<file path="config.mk">
export PLATFORM = ihp-sg13g2
export DESIGN_NAME = seg7_hand_reader
export DESIGN_NICKNAME = d
export VERILOG_FILES = /design/src/rtl/card_pkg.sv /design/src/rtl/seg7_to_card.sv /design/src/rtl/seg7_hand_reader.sv
export SDC_FILE = /design/constraint.sdc
export NUM_CORES = 1
export LEC_CHECK = 0
export BUFFER_PORTS_ARGS = -buffer_cell sg13g2_buf_2
export CAP_MARGIN = 20
export CELL_PAD_IN_SITES_DETAIL_PLACEMENT = 1
export CELL_PAD_IN_SITES_GLOBAL_PLACEMENT = 1
export CORE_MARGIN = 17
export CORE_UTILIZATION = 30
export CTS_CLUSTER_SIZE = 6
export DETAILED_ROUTE_END_ITERATION = 6
export GPL_TIMING_DRIVEN = 0
export HOLD_SLACK_MARGIN = 0.12
export PLACE_DENSITY = 0.6
export SETUP_SLACK_MARGIN = 0.02
export SYNTH_ARGS = -nofsm -noshare
export SYNTH_HDL_FRONTEND = slang
export SYNTH_SLANG_ARGS = --single-unit
</file>
<file path="constraint.sdc">
create_clock -name CLOCK_50 -period 2.25 [get_ports CLOCK_50]
set_clock_uncertainty 0.05 [all_clocks]
set_input_delay 0.225 -clock CLOCK_50 [delete_from_list [all_inputs] [get_ports CLOCK_50]]
set_output_delay 0.225 -clock CLOCK_50 [all_outputs]
set_load 0.02 [all_outputs]
</file>
<file path="src/rtl/card_pkg.sv">
// card_pkg: card codes, board segment patterns, reader FSM states and score reduction
package card_pkg;
  typedef logic [3:0] card_t;
  localparam card_t CARD_BLANK = 4'd0;
  localparam card_t CARD_A     = 4'd1;
  localparam card_t CARD_10    = 4'd10;
  localparam card_t CARD_J     = 4'd11;
  localparam card_t CARD_Q     = 4'd12;
  localparam card_t CARD_K     = 4'd13;
  localparam logic [6:0] SEG_BLANK = 7'b1111111;
  localparam logic [6:0] SEG_A     = 7'b0001000;
  localparam logic [6:0] SEG_2     = 7'b0100100;
  localparam logic [6:0] SEG_3     = 7'b0110000;
  localparam logic [6:0] SEG_4     = 7'b0011001;
  localparam logic [6:0] SEG_5     = 7'b0010010;
  localparam logic [6:0] SEG_6     = 7'b0000010;
  localparam logic [6:0] SEG_7     = 7'b1111000;
  localparam logic [6:0] SEG_8     = 7'b0000000;
  localparam logic [6:0] SEG_9     = 7'b0010000;
  localparam logic [6:0] SEG_10    = 7'b1000000;
  localparam logic [6:0] SEG_J     = 7'b1100001;
  localparam logic [6:0] SEG_Q     = 7'b0011000;
  localparam logic [6:0] SEG_K     = 7'b0001001;
  typedef enum logic [1:0] {S_IDLE, S_SCAN, S_SCORE} state_t;
  // three cards sum to at most 27, so two conditional subtractions give mod 10
  function automatic logic [3:0] mod10(input logic [4:0] s);
    logic [4:0] t;
    t = s >= 5'd20 ? s - 5'd20 : s;
    t = t >= 5'd10 ? t - 5'd10 : t;
    return t[3:0];
  endfunction
endpackage

</file>
<file path="src/rtl/seg7_to_card.sv">
// seg7_to_card: combinational 7-segment pattern to card code, point value and recognised flag
module seg7_to_card
  import card_pkg::*;
#(
  parameter bit SEG_ACTIVE_LOW = 1
) (
  input  logic [6:0] seg_i,
  output card_t      code_o,
  output logic [3:0] points_o,
  output logic       ok_o
);
  logic [6:0] pat;
  assign pat = SEG_ACTIVE_LOW ? seg_i : ~seg_i;
  always_comb begin
    code_o = CARD_BLANK;
    ok_o   = 1'b1;
    case (pat)
      SEG_BLANK: code_o = CARD_BLANK;
      SEG_A:     code_o = CARD_A;
      SEG_2:     code_o = 4'd2;
      SEG_3:     code_o = 4'd3;
      SEG_4:     code_o = 4'd4;
      SEG_5:     code_o = 4'd5;
      SEG_6:     code_o = 4'd6;
      SEG_7:     code_o = 4'd7;
      SEG_8:     code_o = 4'd8;
      SEG_9:     code_o = 4'd9;
      SEG_10:    code_o = CARD_10;
      SEG_J:     code_o = CARD_J;
      SEG_Q:     code_o = CARD_Q;
      SEG_K:     code_o = CARD_K;
      default:   ok_o   = 1'b0;
    endcase
  end
  assign points_o = (code_o != CARD_BLANK && code_o <= 4'd9) ? code_o : 4'd0;
endmodule

</file>
<file path="src/rtl/seg7_hand_reader.sv">
// seg7_hand_reader: snapshots six HEX digits, decodes them one per cycle and recomputes both baccarat scores
module seg7_hand_reader
  import card_pkg::*;
#(
  parameter bit SEG_ACTIVE_LOW = 1
) (
  input  logic       CLOCK_50,
  input  logic       resetb,
  input  logic [6:0] HEX0,
  input  logic [6:0] HEX1,
  input  logic [6:0] HEX2,
  input  logic [6:0] HEX3,
  input  logic [6:0] HEX4,
  input  logic [6:0] HEX5,
  input  logic       start,
  output logic       busy,
  output logic       valid,
  output logic [3:0] pcard1,
  output logic [3:0] pcard2,
  output logic [3:0] pcard3,
  output logic [3:0] dcard1,
  output logic [3:0] dcard2,
  output logic [3:0] dcard3,
  output logic [3:0] pscore,
  output logic [3:0] dscore,
  output logic       err,
  output logic [2:0] err_digit
);
  state_t     state_q;
  logic [6:0] snap_q [6];
  card_t      card_q [6];
  logic [2:0] idx_q, err_digit_q;
  logic [4:0] pacc_q, dacc_q;
  logic [3:0] pscore_q, dscore_q;
  logic       busy_q, valid_q, err_q;
  logic [6:0] seg_d;
  card_t      code_d;
  logic [3:0] pts_d;
  logic       ok_d;
  assign seg_d = snap_q[idx_q];
  seg7_to_card #(.SEG_ACTIVE_LOW(SEG_ACTIVE_LOW)) u_dec (
    .seg_i   (seg_d),
    .code_o  (code_d),
    .points_o(pts_d),
    .ok_o    (ok_d)
  );
  always_ff @(posedge CLOCK_50 or negedge resetb) begin
    if (!resetb) begin
      state_q     <= S_IDLE;
      snap_q      <= '{default: '0};
      card_q      <= '{default: '0};
      idx_q       <= '0;
      pacc_q      <= '0;
      dacc_q      <= '0;
      pscore_q    <= '0;
      dscore_q    <= '0;
      busy_q      <= 1'b0;
      valid_q     <= 1'b0;
      err_q       <= 1'b0;
      err_digit_q <= '0;
    end else begin
      valid_q <= 1'b0;
      case (state_q)
        S_IDLE: if (start) begin
          snap_q      <= '{HEX0, HEX1, HEX2, HEX3, HEX4, HEX5};
          idx_q       <= '0;
          pacc_q      <= '0;
          dacc_q      <= '0;
          err_q       <= 1'b0;
          err_digit_q <= '0;
          busy_q      <= 1'b1;
          state_q     <= S_SCAN;
        end
        S_SCAN: begin
          card_q[idx_q] <= code_d;
          if (idx_q < 3'd3) pacc_q <= pacc_q + {1'b0, pts_d};
          else dacc_q <= dacc_q + {1'b0, pts_d};
          if (!ok_d && !err_q) begin
            err_q       <= 1'b1;
            err_digit_q <= idx_q;
          end
          idx_q   <= idx_q + 3'd1;
          state_q <= idx_q == 3'd5 ? S_SCORE : S_SCAN;
        end
        S_SCORE: begin
          pscore_q <= mod10(pacc_q);
          dscore_q <= mod10(dacc_q);
          valid_q  <= 1'b1;
          busy_q   <= 1'b0;
          state_q  <= S_IDLE;
        end
        default: state_q <= S_IDLE;
      endcase
    end
  end
  assign busy      = busy_q;
  assign valid     = valid_q;
  assign pcard1    = card_q[0];
  assign pcard2    = card_q[1];
  assign pcard3    = card_q[2];
  assign dcard1    = card_q[3];
  assign dcard2    = card_q[4];
  assign dcard3    = card_q[5];
  assign pscore    = pscore_q;
  assign dscore    = dscore_q;
  assign err       = err_q;
  assign err_digit = err_digit_q;
endmodule

</file>
Yosys cells after proc, flatten, opt, wreduce, memory -nomap -nowiden --
Cells that the tools add are included.
Cells by class: add/subtract/negate cells 7, magnitude comparators 8, equal/unequal tests 20, multiplexer cells 31, bitwise gates (word level) 1, reductions and logical operators 17
Operator list (number):
- 4-bit case mux with 13 select lines | 1
- 7-bit by 5-bit equality test with 1-bit output, second input constant | 4
- 7-bit equality test, second input constant | 4
- 5-bit 2-to-1 mux | 5
- 24-bit bitwise mux | 1
- 7-bit binary-select mux with 3-bit select | 1
- 5-bit case mux with 2 select lines | 2
- 4-bit 2-to-1 mux | 4
- 7-bit by 4-bit equality test with 1-bit output, second input constant | 2
- 7-bit by 6-bit equality test with 1-bit output, second input constant | 2
- 7-bit 2-to-1 mux | 2
- 14-bit OR reduction | 1
- 4-bit demux with 3-bit select | 1
- 3-bit case mux with 2 select lines | 2
- 5-bit by 4-bit adder with 5-bit output | 2
- 5-bit by 4-bit greater-or-equal comparator with 1-bit output, second input constant | 2
- 5-bit greater-or-equal comparator, second input constant | 2
- 5-bit subtractor, second input constant | 2
- 3-bit AND reduction | 3
- 2-bit inequality test, second input constant | 4
- 4-bit subtractor, second input constant | 2
- 7-bit by 2-bit equality test with 1-bit output, second input constant | 1
- 7-bit zero test | 1
- 3-bit 2-to-1 mux | 2
- 19 further kinds | 31
Word-level totals: bits in registers 95, input bits 45, output and inout port bits 38, word-level logic and storage cells 106

Longest topological paths before layout --
Gate-level depths: netlist of run 1.
word-level depth 12, gate-level depth with buffers 16, depth with buffers taken out 10

Hierarchy --
From an unflattened synthesis of run 1, not the netlist that was laid out.
Unflattened totals: cell total of the unflattened synthesis 462, area, all modules 8975.4 µm²
Modules (own cells, without submodules):
- seg7_hand_reader | instances 1, cells an instance 400, area an instance 8382.1 µm², sequential area each 4653.9 µm²
- seg7_to_card | instances 1, cells an instance 62, area an instance 593.3 µm², sequential area each 0.0 µm²

Worst setup path before layout of run 1 --
OpenSTA, ideal clock, no wires.
kind register to register, start point register idx_q[0], end point register pacc_q[4], library setup time 122 ps, arrival time 1889 ps, required time 2078 ps, slack 189 ps, cell stages (with the launch flop) 16, path buffers 6, period minus slack after synthesis 2061 ps, cells stage by stage dfrbpq_1 > buf_8 > buf_8 > buf_8 > mux2_1 > a221oi_1 > buf_2 > buf_2 > nand4_1 > a21oi_1 > a21o_1 > buf_2 > a21o_1 > nand4_1 > a221oi_1 > mux2_1
Between the ends: word-level cells in the longest chain between the ends 12, elaborated cells between the ends (all ways) 28, classes of those cells 1 x add/sub; 2 x order compare; 13 x eq/ne; 7 x mux; 1 x bitwise; 4 x reduce/logical
RTL lines:
- start: declaration | RTL line seg7_hand_reader.sv:32 | logic [2:0] idx_q, err_digit_q;
- start signal: assignment | RTL line seg7_hand_reader.sv:82 | idx_q <= idx_q + 3'd1;
- 3-bit inverter with 4-bit output (not written as such) | RTL line seg7_hand_reader.sv:40 | assign seg_d = snap_q[idx_q];
- 7-bit binary-select mux with 3-bit select | RTL line seg7_hand_reader.sv:40
- 7-bit 2-to-1 mux (not written as such) (2 in a row) | RTL line seg7_hand_reader.sv:40
- 7-bit by 4-bit equality test with 1-bit output (tied with other cells) | RTL line seg7_to_card.sv:17 | case (pat)
- 4-bit case mux with 13 select lines | RTL line seg7_to_card.sv:17
- 4-bit <= comparator / 4-bit nonzero test (equally long branches) | RTL line seg7_to_card.sv:35 | assign points_o = (code_o != CARD_BLANK && code_o <= 4'd9) ? code_o : 4'd0;
- 1-bit logical AND | RTL line seg7_to_card.sv:35
- 4-bit 2-to-1 mux | RTL line seg7_to_card.sv:35
- 5-bit by 4-bit adder with 5-bit output | RTL line seg7_hand_reader.sv:76 | if (idx_q < 3'd3) pacc_q <= pacc_q + {1'b0, pts_d};
- 5-bit 2-to-1 mux | RTL line seg7_hand_reader.sv:76
- 5-bit case mux with 2 select lines | RTL line seg7_hand_reader.sv:63 | case (state_q)
- end signal: assignment | RTL line seg7_hand_reader.sv:76
- end: declaration | RTL line seg7_hand_reader.sv:33 | logic [4:0] pacc_q, dacc_q;
Several ways; a longest one is shown, not always the timed one. The select of a mux whose other input is x is not followed. A chain may end at the register's enable or synchronous reset.

Worst setup path after layout of run 1 --
Ends and elaborated chain as after synthesis.

==> results.toml, run 1 <==
[run_status]
status = "complete, but fails checks"
violations = "fanout limit, setup timing"

[clocking]
ctsRootBufferMaster = "buf_8"
clkLatencyLatePin_ps = 300
path_clk_slew_ps = 30
clock-sinks = 95
cts_buffer_depth = 2
htreeDepth = 4
cts_tree = "built"
cts_made_buffers = 17

[global_routing]
antenna_found_initial = 0
grt_pass1_vias = 5207
grt_first_pass_wirelength_mm = 37.08
grt_max_degree = 17
grt.overflow.total = 0
track_usage_pct = 7.437

[die]
die_height_um = 210.5
start_util_pct = 30.49
top_level_ports = 83
nWellTaps = 0
die-area_um2 = 44290
rows = 46
die_w_um = 210.5
core_um2 = 30630

[final_layout]
layout_commonest_cell = "buf_2"
fin_area_um2 = 13010
multi_input_area_um2 = 4385
final_cell_mix = "buf_2, buf_1, dfrbpq_1"
drive_above_1_share_pct = 24.97
regArea_um2 = 4658
fin_cells = 769
n_fill_cell = 2076
syn_to_final_growth_pct = 39.24
layout.nets = 815
n_antenna_cell = 0

[sta]
fmax_mhz = 423.8
setup_viol = 6
layout_setup_ws_ps = -109.7
rsz0062_at_grt = "yes"
max_slew.worst_pin.slew_ps = 602.8
hold_ws_ps = 211.6
min_period_ps = 2360
fin_crit_sh_pct = 104.9
fin_setup_tns_ps = -441.1
slew_viol_final = 0
max_slew_margin_pct = 75.96
drv_fanout = 1
timing.final.hold_violations = 0

[routing]
finalWirelength_mm = 24.96
viasPerCell = 6.239
dr.pass1.iters = 4
dr.first_iter.drc_count = 212
drc = 0
wl_per_cell_um = 32.46
final_antenna_net_count = 0
vias = 4798

[pwr]
leakagePower_nw = 1134
vdd_drop_max_mv = 12.66
power_density_nw_per_um2 = 796.4

[yosys]
synth.area.top_cells = "dfrbpq_1, mux2_1, a21oi_1"
yosysTopAreaCell = "dfrbpq_1"
ys_ff_latch = 95
synth_fp_nets = 565
syn_area_per_cell_um2 = 17.96
syn-cell-area_um2 = 9341
syn_inst = 520
yosys.cell_types.count = 32
synth_warnings = 1
yosysTopAreaCellShare_pct = 49.83
ys.flop_type = "dfrbpq_1"
synth-seq-area-share_pct = 49.83

[placement]
portBuffers = 82
place_congestion = 0.5029
placedCellCount = 643
placed_area_um2 = 10380
dp.final_hpwl_mm = 17.44

[critical_path]
start_kind = "register"
cp-end-kind = "register"
crit_required_ps = 2390
crit_arrival_ps = 2490
critPathKind = "reg2reg"
path_max_fanout = 8

[min_path]
min_path_type = "in2async"

[run]
cap_violations = 0
-- power by group --
part | switching (W) | internal (W)
registers | 0.000261 | 0.00334
logic | 0.00256 | 0.00260
clock network | 0.000526 | 0.00107
-- cell families (layout without fill, tap and decap cells) --
| kind of cell | after synthesis | count (layout) | synth area share [%] |
|---|---|---|---|
| DFF | 95 | 95 | 49.83 |
| and+or+nand+nor | 190 | 190 | 18.18 |
| AOI/OAI and AO/OA | 98 | 98 | 10.76 |
| xor gates and xnor gates | 8 | 8 | 1.243 |
| buffers and inverters | 51 | 300 | 4.837 |
| muxes | 78 | 78 | 15.15 |
-- final timing paths --
path | startpoint | end | slack (ps) | depth (start not counted)
hold reg to reg | pscore[1] | pscore[1] | 230 | 2
min in group CLOCK_50 | pscore[1] | pscore[1] | 230 | 2
max in group asynchronous | resetb | snap_q[22] | 1140 | 5
hold / removal | resetb | state_q[1] | 210 | 2
setup / recovery | idx_q[0] | pacc_q[4] | -110 | 16
setup reg to reg | idx_q[0] | pacc_q[4] | -110 | 16
-- critical path, stage by stage (launching register included) --
cell,delay [ps]
dfrbpq_2,220
buf_16,90
buf_16,70
buf_16,70
buf_16,70
mux2_1,150
a221oi_1,160
buf_4,160
buf_8,80
buf_16,70
nand4_1,130
a21oi_2,120
a21oi_2,50
a221oi_1,220
nand4_1,160
a221oi_1,190
mux2_1,190
-- cell type report --
cell class                 count  share of cell area [%]
timing repair buffer         235                   20.40
clock inverter                 1                 0.04185
multi-input combinational    374                   33.72
sequential                    95                   35.81
inverter                      12                  0.5022
clock buffer                  17                   5.762
buffer                        35                   3.767
-- Yosys cell counts (7+ instances only) --
cell type / number
and2_1: 11
nor2_1: 43
xnor2_1: 8
nor2b_1: 10
nand2_1: 44
a21oi_1: 37
mux2_1: 78
buf_2: 13
a221oi_1: 9
dfrbpq_1: 95
nand3_1: 21
o21ai_1: 26
nor3_1: 11
a21o_1: 11
nor4_1: 7
inv_1: 12
nand4_1: 17
buf_1: 20
and3_1: 8
a22oi_1: 15
-- layer usage --
layer	up-vias	share of wire, %	track usage [%]	routed length (um)
Metal5	-	0	0	0
Metal4	0	3.6	0.2889	887
Metal3	110	42	11.69	10600
Metal2	2247	54	18.56	13470
Metal1	2441	-	-	-
-- through the flow --
step / total power (W) / worst slack (ps) / util, %
floorplan: 0.006147 / 189.2 / -
global placement: 0.007151 / -181.4 / 32.92
detailed placement: 0.007383 / -931.5 / 33.89
CTS: 0.009934 / -98.86 / 41.27
global route: 0.01097 / -282.7 / 42.46
finish: 0.01036 / -109.7 / 42.46
-- flip-flops by register name (all words and copies together) (netlist names), 2 cells and up --
| name | flops |
|---|---|
| pcard2 | 4 |
| dcard3 | 4 |
| dscore | 4 |
| state_q | 2 |
| snap_q | 42 |
| pacc_q | 5 |
| err_digit | 3 |
| pscore | 4 |
| dacc_q | 5 |
| dcard1 | 4 |
| dcard2 | 4 |
| pcard3 | 4 |
| pcard1 | 4 |
| idx_q | 3 |
-- repair_timing --
item | CTS | global route
gates resized for setup | 68 | 35
pin swaps | 37 | 36
cloned | 0 | 0
setup endpoints to repair | 38 | 31
endpoints found under the hold margin | 42 | 0
hold buffers | 42 | 0
setup buffers | 49 | 28
(Power assumes the default switching activity.)
==> inputs of run 2 (changes only) <==
Settings changed: MAX_ROUTING_LAYER set to Metal4.
==> run 2 against run 1 <==
The flow still finishes with violations (fanout limit, setup timing). Die area did not move. Wire length rose by 1.7%. Worst hold slack better by 3.9 ps. Highest routed layer unchanged.
==> results.toml, run 2 (synthesis results as in run 1) <==
[sta]
drv_fanout = 1
fmax_mhz = 417.0
max_slew_margin_pct = 74.26
min_period_ps = 2398
hold_ws_ps = 215.4
fin_crit_sh_pct = 106.6
rsz0062_at_grt = "yes"
slew_viol_final = 0
layout_setup_ws_ps = -148.1
setup_viol = 6
timing.final.hold_violations = 0
max_slew.worst_pin.slew_ps = 645.3

[critical_path]
start_kind = "register"
crit_required_ps = 2380
path_max_fanout = 8
critPathKind = "reg2reg"
crit_arrival_ps = 2530
cp-end-kind = "register"

[routing]
vias = 4901
final_antenna_net_count = 0
finalWirelength_mm = 25.39
wl_metal3_mm = 10.72
dr.first_iter.drc_count = 282
wl_per_cell_um = 32.93
metal2Wirelength_mm = 13.67
metal4_length_mm = 1.002
dr.pass1.iters = 4
drc = 0
viasPerCell = 6.357

[die]
top_level_ports = 83
die_w_um = 210.5
rows = 46
core_um2 = 30630
start_util_pct = 30.49
nWellTaps = 0
die-area_um2 = 44290
die_height_um = 210.5

[run_status]
status = "complete, but fails checks"
violations = "fanout limit, setup timing"

[final_layout]
top_register = "snap_q"
drive_above_1_share_pct = 26.46
layout.nets = 817
n_antenna_cell = 0
final_cell_mix = "buf_2, dfrbpq_1, buf_1"
largest_register_ffs = 42
layout_commonest_cell = "buf_2"
syn_to_final_growth_pct = 40.48
reg.largest.list = "snap_q (42), dacc_q (5), pacc_q (5)"

[pwr]
p_int_w = 0.007127
leakagePower_nw = 1130
power.clock.fraction_pct = 15.1
comb_power_share_pct = 50.8
power_density_nw_per_um2 = 806.7
power.switching_w = 0.003457
vdd_drop_max_mv = 16.40
power_frac_seq_pct = 34.1
total_power_w = 0.01059
switching_share_pct = 32.66

[placement]
place_congestion = 0.6241
portBuffers = 82
dp.final_hpwl_mm = 17.44
dp_slack_ps = -931.5

[clocking]
clock-sinks = 95
cts_tree = "built"
path_clk_slew_ps = 30
clkLatencyLatePin_ps = 310
ctsRootBufferMaster = "buf_8"
cts_made_buffers = 17
htreeDepth = 4
cts_buffer_depth = 2

[min_path]
min_path_type = "in2async"

[global_routing]
grt_first_pass_wirelength_mm = 37.28
track_usage_pct = 10.34
grt_pass1_vias = 5226
grt.overflow.total = 0
grt_max_degree = 17
antenna_found_initial = 0

[run]
cap_violations = 0
[run 2: cell count changes in the layout (fill, tap and decap cells not counted), sizes merged]
cell	before	now
buf	245	247
[run 2: worst max-delay path: stages (launching register included)]
cell,delay (ps)
dfrbpq_2,220
buf_16,90
buf_1,100
mux2_1,170
a22oi_1,140
and2_2,170
buf_8,80
buf_8,80
nand3b_1,150
buf_1,130
a21o_1,170
a22oi_1,180
a21oi_1,130
a22oi_1,90
buf_2,120
buf_1,70
o21ai_1,60
nand3_1,50
[run 2: metrics by stage]
stage	area, um2	setup TNS [ps]	util [%]	cells
after floorplan	9341	0	-	520
after global placement	10080	-1130	32.92	602
after detailed placement	10380	-25330	33.89	643
after CTS	12640	-291.3	41.27	749
after global routing	13120	-2494	42.84	771
final	13120	-635.3	42.84	771
[run 2: layout make-up]
class	count	area (um2)
fillers	2064	17510
flip-flops and latches	95	4658
multi-input cells	374	4429
repair buffers	238	2740
clock buffers	17	749.3
plain buffers	34	475.4
inverters	12	65.32
clock inverters	1	5.443
[run 2: what timing repair did]
item / 4_1_cts / 5_1_grt
pin swaps: 37 / 36
hold buffers: 42 / 0
setup buffers: 49 / 33
endpoints found under the hold margin: 42 / 0
setup endpoints to repair: 38 / 32
gates resized for setup: 68 / 49
[run 2: worst paths after layout]
check / start / endpoint / slack (ps) / depth (start not counted)
worst max-delay path: idx_q[0] / dacc_q[4] / -150 / 17
worst min-delay path: resetb / state_q[1] / 220 / 2
worst max register to register: idx_q[0] / dacc_q[4] / -150 / 17
worst min register to register: pscore[1] / pscore[1] / 230 / 2
max in group asynchronous: resetb / snap_q[0] / 1150 / 5
min in group CLOCK_50: pscore[1] / pscore[1] / 230 / 2
[run 2: per-layer routing]
metal   vias to the layer above  GRT usage, %  part of all wire (%)
Metal1                     2440             -                     -
Metal2                     2343         18.54                    54
Metal3                      118         11.78                    42
Metal4                        0        0.2988                   3.9
Metal5                        -             -                     0
[run 2: power groups by stage]
stage / Sequential (W) / Clock [W] / Combinational (W)
finish: 0.00361 / 0.00159 / 0.00538
floorplan: 0.00370 / 0 / 0.00244
CTS: 0.00361 / 0.00164 / 0.00469
detailed placement: 0.00362 / 0 / 0.00376
global route: 0.00367 / 0.00171 / 0.00581
global placement: 0.00361 / 0 / 0.00354
==> inputs of run 3 (changes only) <==
==> constraint.sdc (replaced) <==
create_clock -name CLOCK_50 -period 2.25 [get_ports CLOCK_50]
set_clock_uncertainty 0.05 [all_clocks]
set_input_delay 0.1125 -clock CLOCK_50 [delete_from_list [all_inputs] [get_ports CLOCK_50]]
set_output_delay 0.1125 -clock CLOCK_50 [all_outputs]
set_load 0.02 [all_outputs]
==> run 3 against run 2 <==
Setup slack worse by 30 ps. Via count down 0.20%. The flow still finishes with violations (fanout limit, setup timing). Global-route usage about the same. Largest power group unchanged. Critical endpoint is now dacc_q[3]. Flip-flop and latch count unchanged.
==> results.toml, run 3 (synthesis results as in run 1) <==
[die]
die-area_um2 = 44290
die_w_um = 210.5
start_util_pct = 30.49
nWellTaps = 0
core_um2 = 30630
die_height_um = 210.5
top_level_ports = 83
rows = 46

[pwr]
vdd_drop_max_mv = 16.39
leakagePower_nw = 1130
power.clock.fraction_pct = 15.1
switching_share_pct = 32.67
p_int_w = 0.007128
power_density_nw_per_um2 = 805.8
power.switching_w = 0.003459
comb_power_share_pct = 50.9
total_power_w = 0.01059
power_frac_seq_pct = 34.1

[global_routing]
grt_max_degree = 17
track_usage_pct = 10.35
antenna_found_initial = 0
grt_use_metal2_pct = 18.54
grt_pass1_vias = 5231
busiest_layer = "Metal2"
grtUsagemetal3_pct = 11.78
grt.overflow.total = 0
grtUsagemetal4_pct = 0.2988
grt_first_pass_wirelength_mm = 37.31

[critical_path]
critical_path.max_stage_delay_ps = 220
crit_slowest_cell = "dfrbpq_2"
cp-end-kind = "register"
cpMostUsedCell = "a22oi_1"
start_kind = "register"
path_max_fanout = 8
r2r_end = "dacc_q[3]"
critPathKind = "reg2reg"
cpLargestDelayFamily = "compound AO/OA/AOI/OAI gates"
crit_buf_inv = 6
reg2regPathDepth = 16
r2r_start = "idx_q[0]"
crit_required_ps = 2370
cp_cell_sequence = "buf_16, buf_1, mux2_1, a22oi_1, and2_2, buf_8, buf_8, nand3b_1, buf_1, a21o_1, a22oi_1, a21oi_1, a22oi_1, buf_2, nand4_1, nand4_1"
worst-r2r-setup-slack_ps = -180
crit_arrival_ps = 2550

[run]
cap_violations = 0

[final_layout]
top_register = "snap_q"
largest_register_ffs = 42
n_antenna_cell = 0
layout_commonest_cell = "buf_2"
reg.largest.list = "snap_q (42), dacc_q (5), pacc_q (5)"
drive_above_1_share_pct = 26.42
fin_area_um2 = 13140
syn_to_final_growth_pct = 40.66
final_cell_mix = "buf_2, dfrbpq_1, buf_1"
layout.nets = 818

[clocking]
cts_tree = "built"
path_clk_slew_ps = 30
cts_buffer_depth = 2
clkLatencyLatePin_ps = 310
htreeDepth = 4
cts_made_buffers = 17
ctsRootBufferMaster = "buf_8"
clock-sinks = 95

[run_status]
status = "complete, but fails checks"
violations = "fanout limit, setup timing"

[sta]
fin_setup_tns_ps = -702.6
min_period_ps = 2428
rsz0062_at_grt = "yes"
drv_fanout = 1
max_slew_margin_pct = 74.79
fmax_mhz = 411.8
fin_crit_sh_pct = 107.9
slew_viol_final = 0
hold_ws_ps = 141.7
timing.final.hold_violations = 0
max_slew.worst_pin.slew_ps = 632.2
layout_setup_ws_ps = -178.4
setup_viol = 6

[routing]
metal2Wirelength_mm = 13.75
dr.first_iter.drc_count = 258
drc = 0
vias = 4891
metal4_length_um = 965
final_antenna_net_count = 0
finalWirelength_mm = 25.42
wl_per_cell_um = 32.92
dr.pass1.iters = 4
wl_metal3_mm = 10.70
viasPerCell = 6.335

[placement]
place_congestion = 0.6241
placed_area_um2 = 10380
dp_slack_ps = -931.5
dp.final_hpwl_mm = 17.44
portBuffers = 82

[min_path]
min_path_type = "in2reg"
min_from = "start"
min_path_cells = 4
min_to = "idx_q[0]"
==> run 3: area by class of cell <==
cell class,instances,area (um2)
Clock buffer,17,749.3
Multi-Input combinational cell,374,4429
Sequential cell,95,4658
Clock inverter,1,5.443
Inverter,12,65.32
Fill cell,2064,17490
Buffer,34,475.4
Timing Repair Buffer,239,2756
==> run 3: worst max path at each step <==
stage               startpoint           end  depth (start not counted)
detailed placement    idx_q[0]  err_digit[2]                         19
floorplan             idx_q[0]     pacc_q[4]                         15
global route          idx_q[0]     dacc_q[3]                         16
CTS                   idx_q[0]     pacc_q[4]                         17
global placement      idx_q[0]     pacc_q[4]                         11
finish                idx_q[0]     dacc_q[3]                         16
==> run 3: repair_timing <==
item	CTS	global route
hold buffers	43	0
hold endpoints to repair	43	0
gates resized for setup	68	49
setup endpoints to repair	38	32
gates cloned	0	0
setup buffers	49	33
pin swaps	37	36
==> run 3: layer usage <==
metal	share of wire [%]	vias to the layer above
Metal1	-	2446
Metal4	3.8	0
Metal2	54	2324
Metal3	42	121
Metal5	0	-
==> run 3: through the flow <==
| stage | std cells | util [%] |
|---|---|---|
| final | 772 | 42.89 |
| after global placement | 602 | 32.92 |
| after CTS | 750 | 41.33 |
| after detailed placement | 643 | 33.89 |
| after global routing | 772 | 42.89 |
| after floorplan | 520 | - |
==> run 3: worst register-to-register path: cells and delay by family (launching register included) <==
family | cells | stage delay [ps]
compound gates | 5 | 730
buf+inv | 6 | 600
flops | 1 | 220
mux | 1 | 170
simple gates | 4 | 530
==> run 3: power by group through the flow <==
stage | Sequential [W] | Combinational, W | Clock (W)
finish | 0.00361 | 0.00538 | 0.00159
global route | 0.00367 | 0.00581 | 0.00171
CTS | 0.00361 | 0.00469 | 0.00164
detailed placement | 0.00362 | 0.00376 | 0
global placement | 0.00361 | 0.00354 | 0
floorplan | 0.00370 | 0.00244 | 0
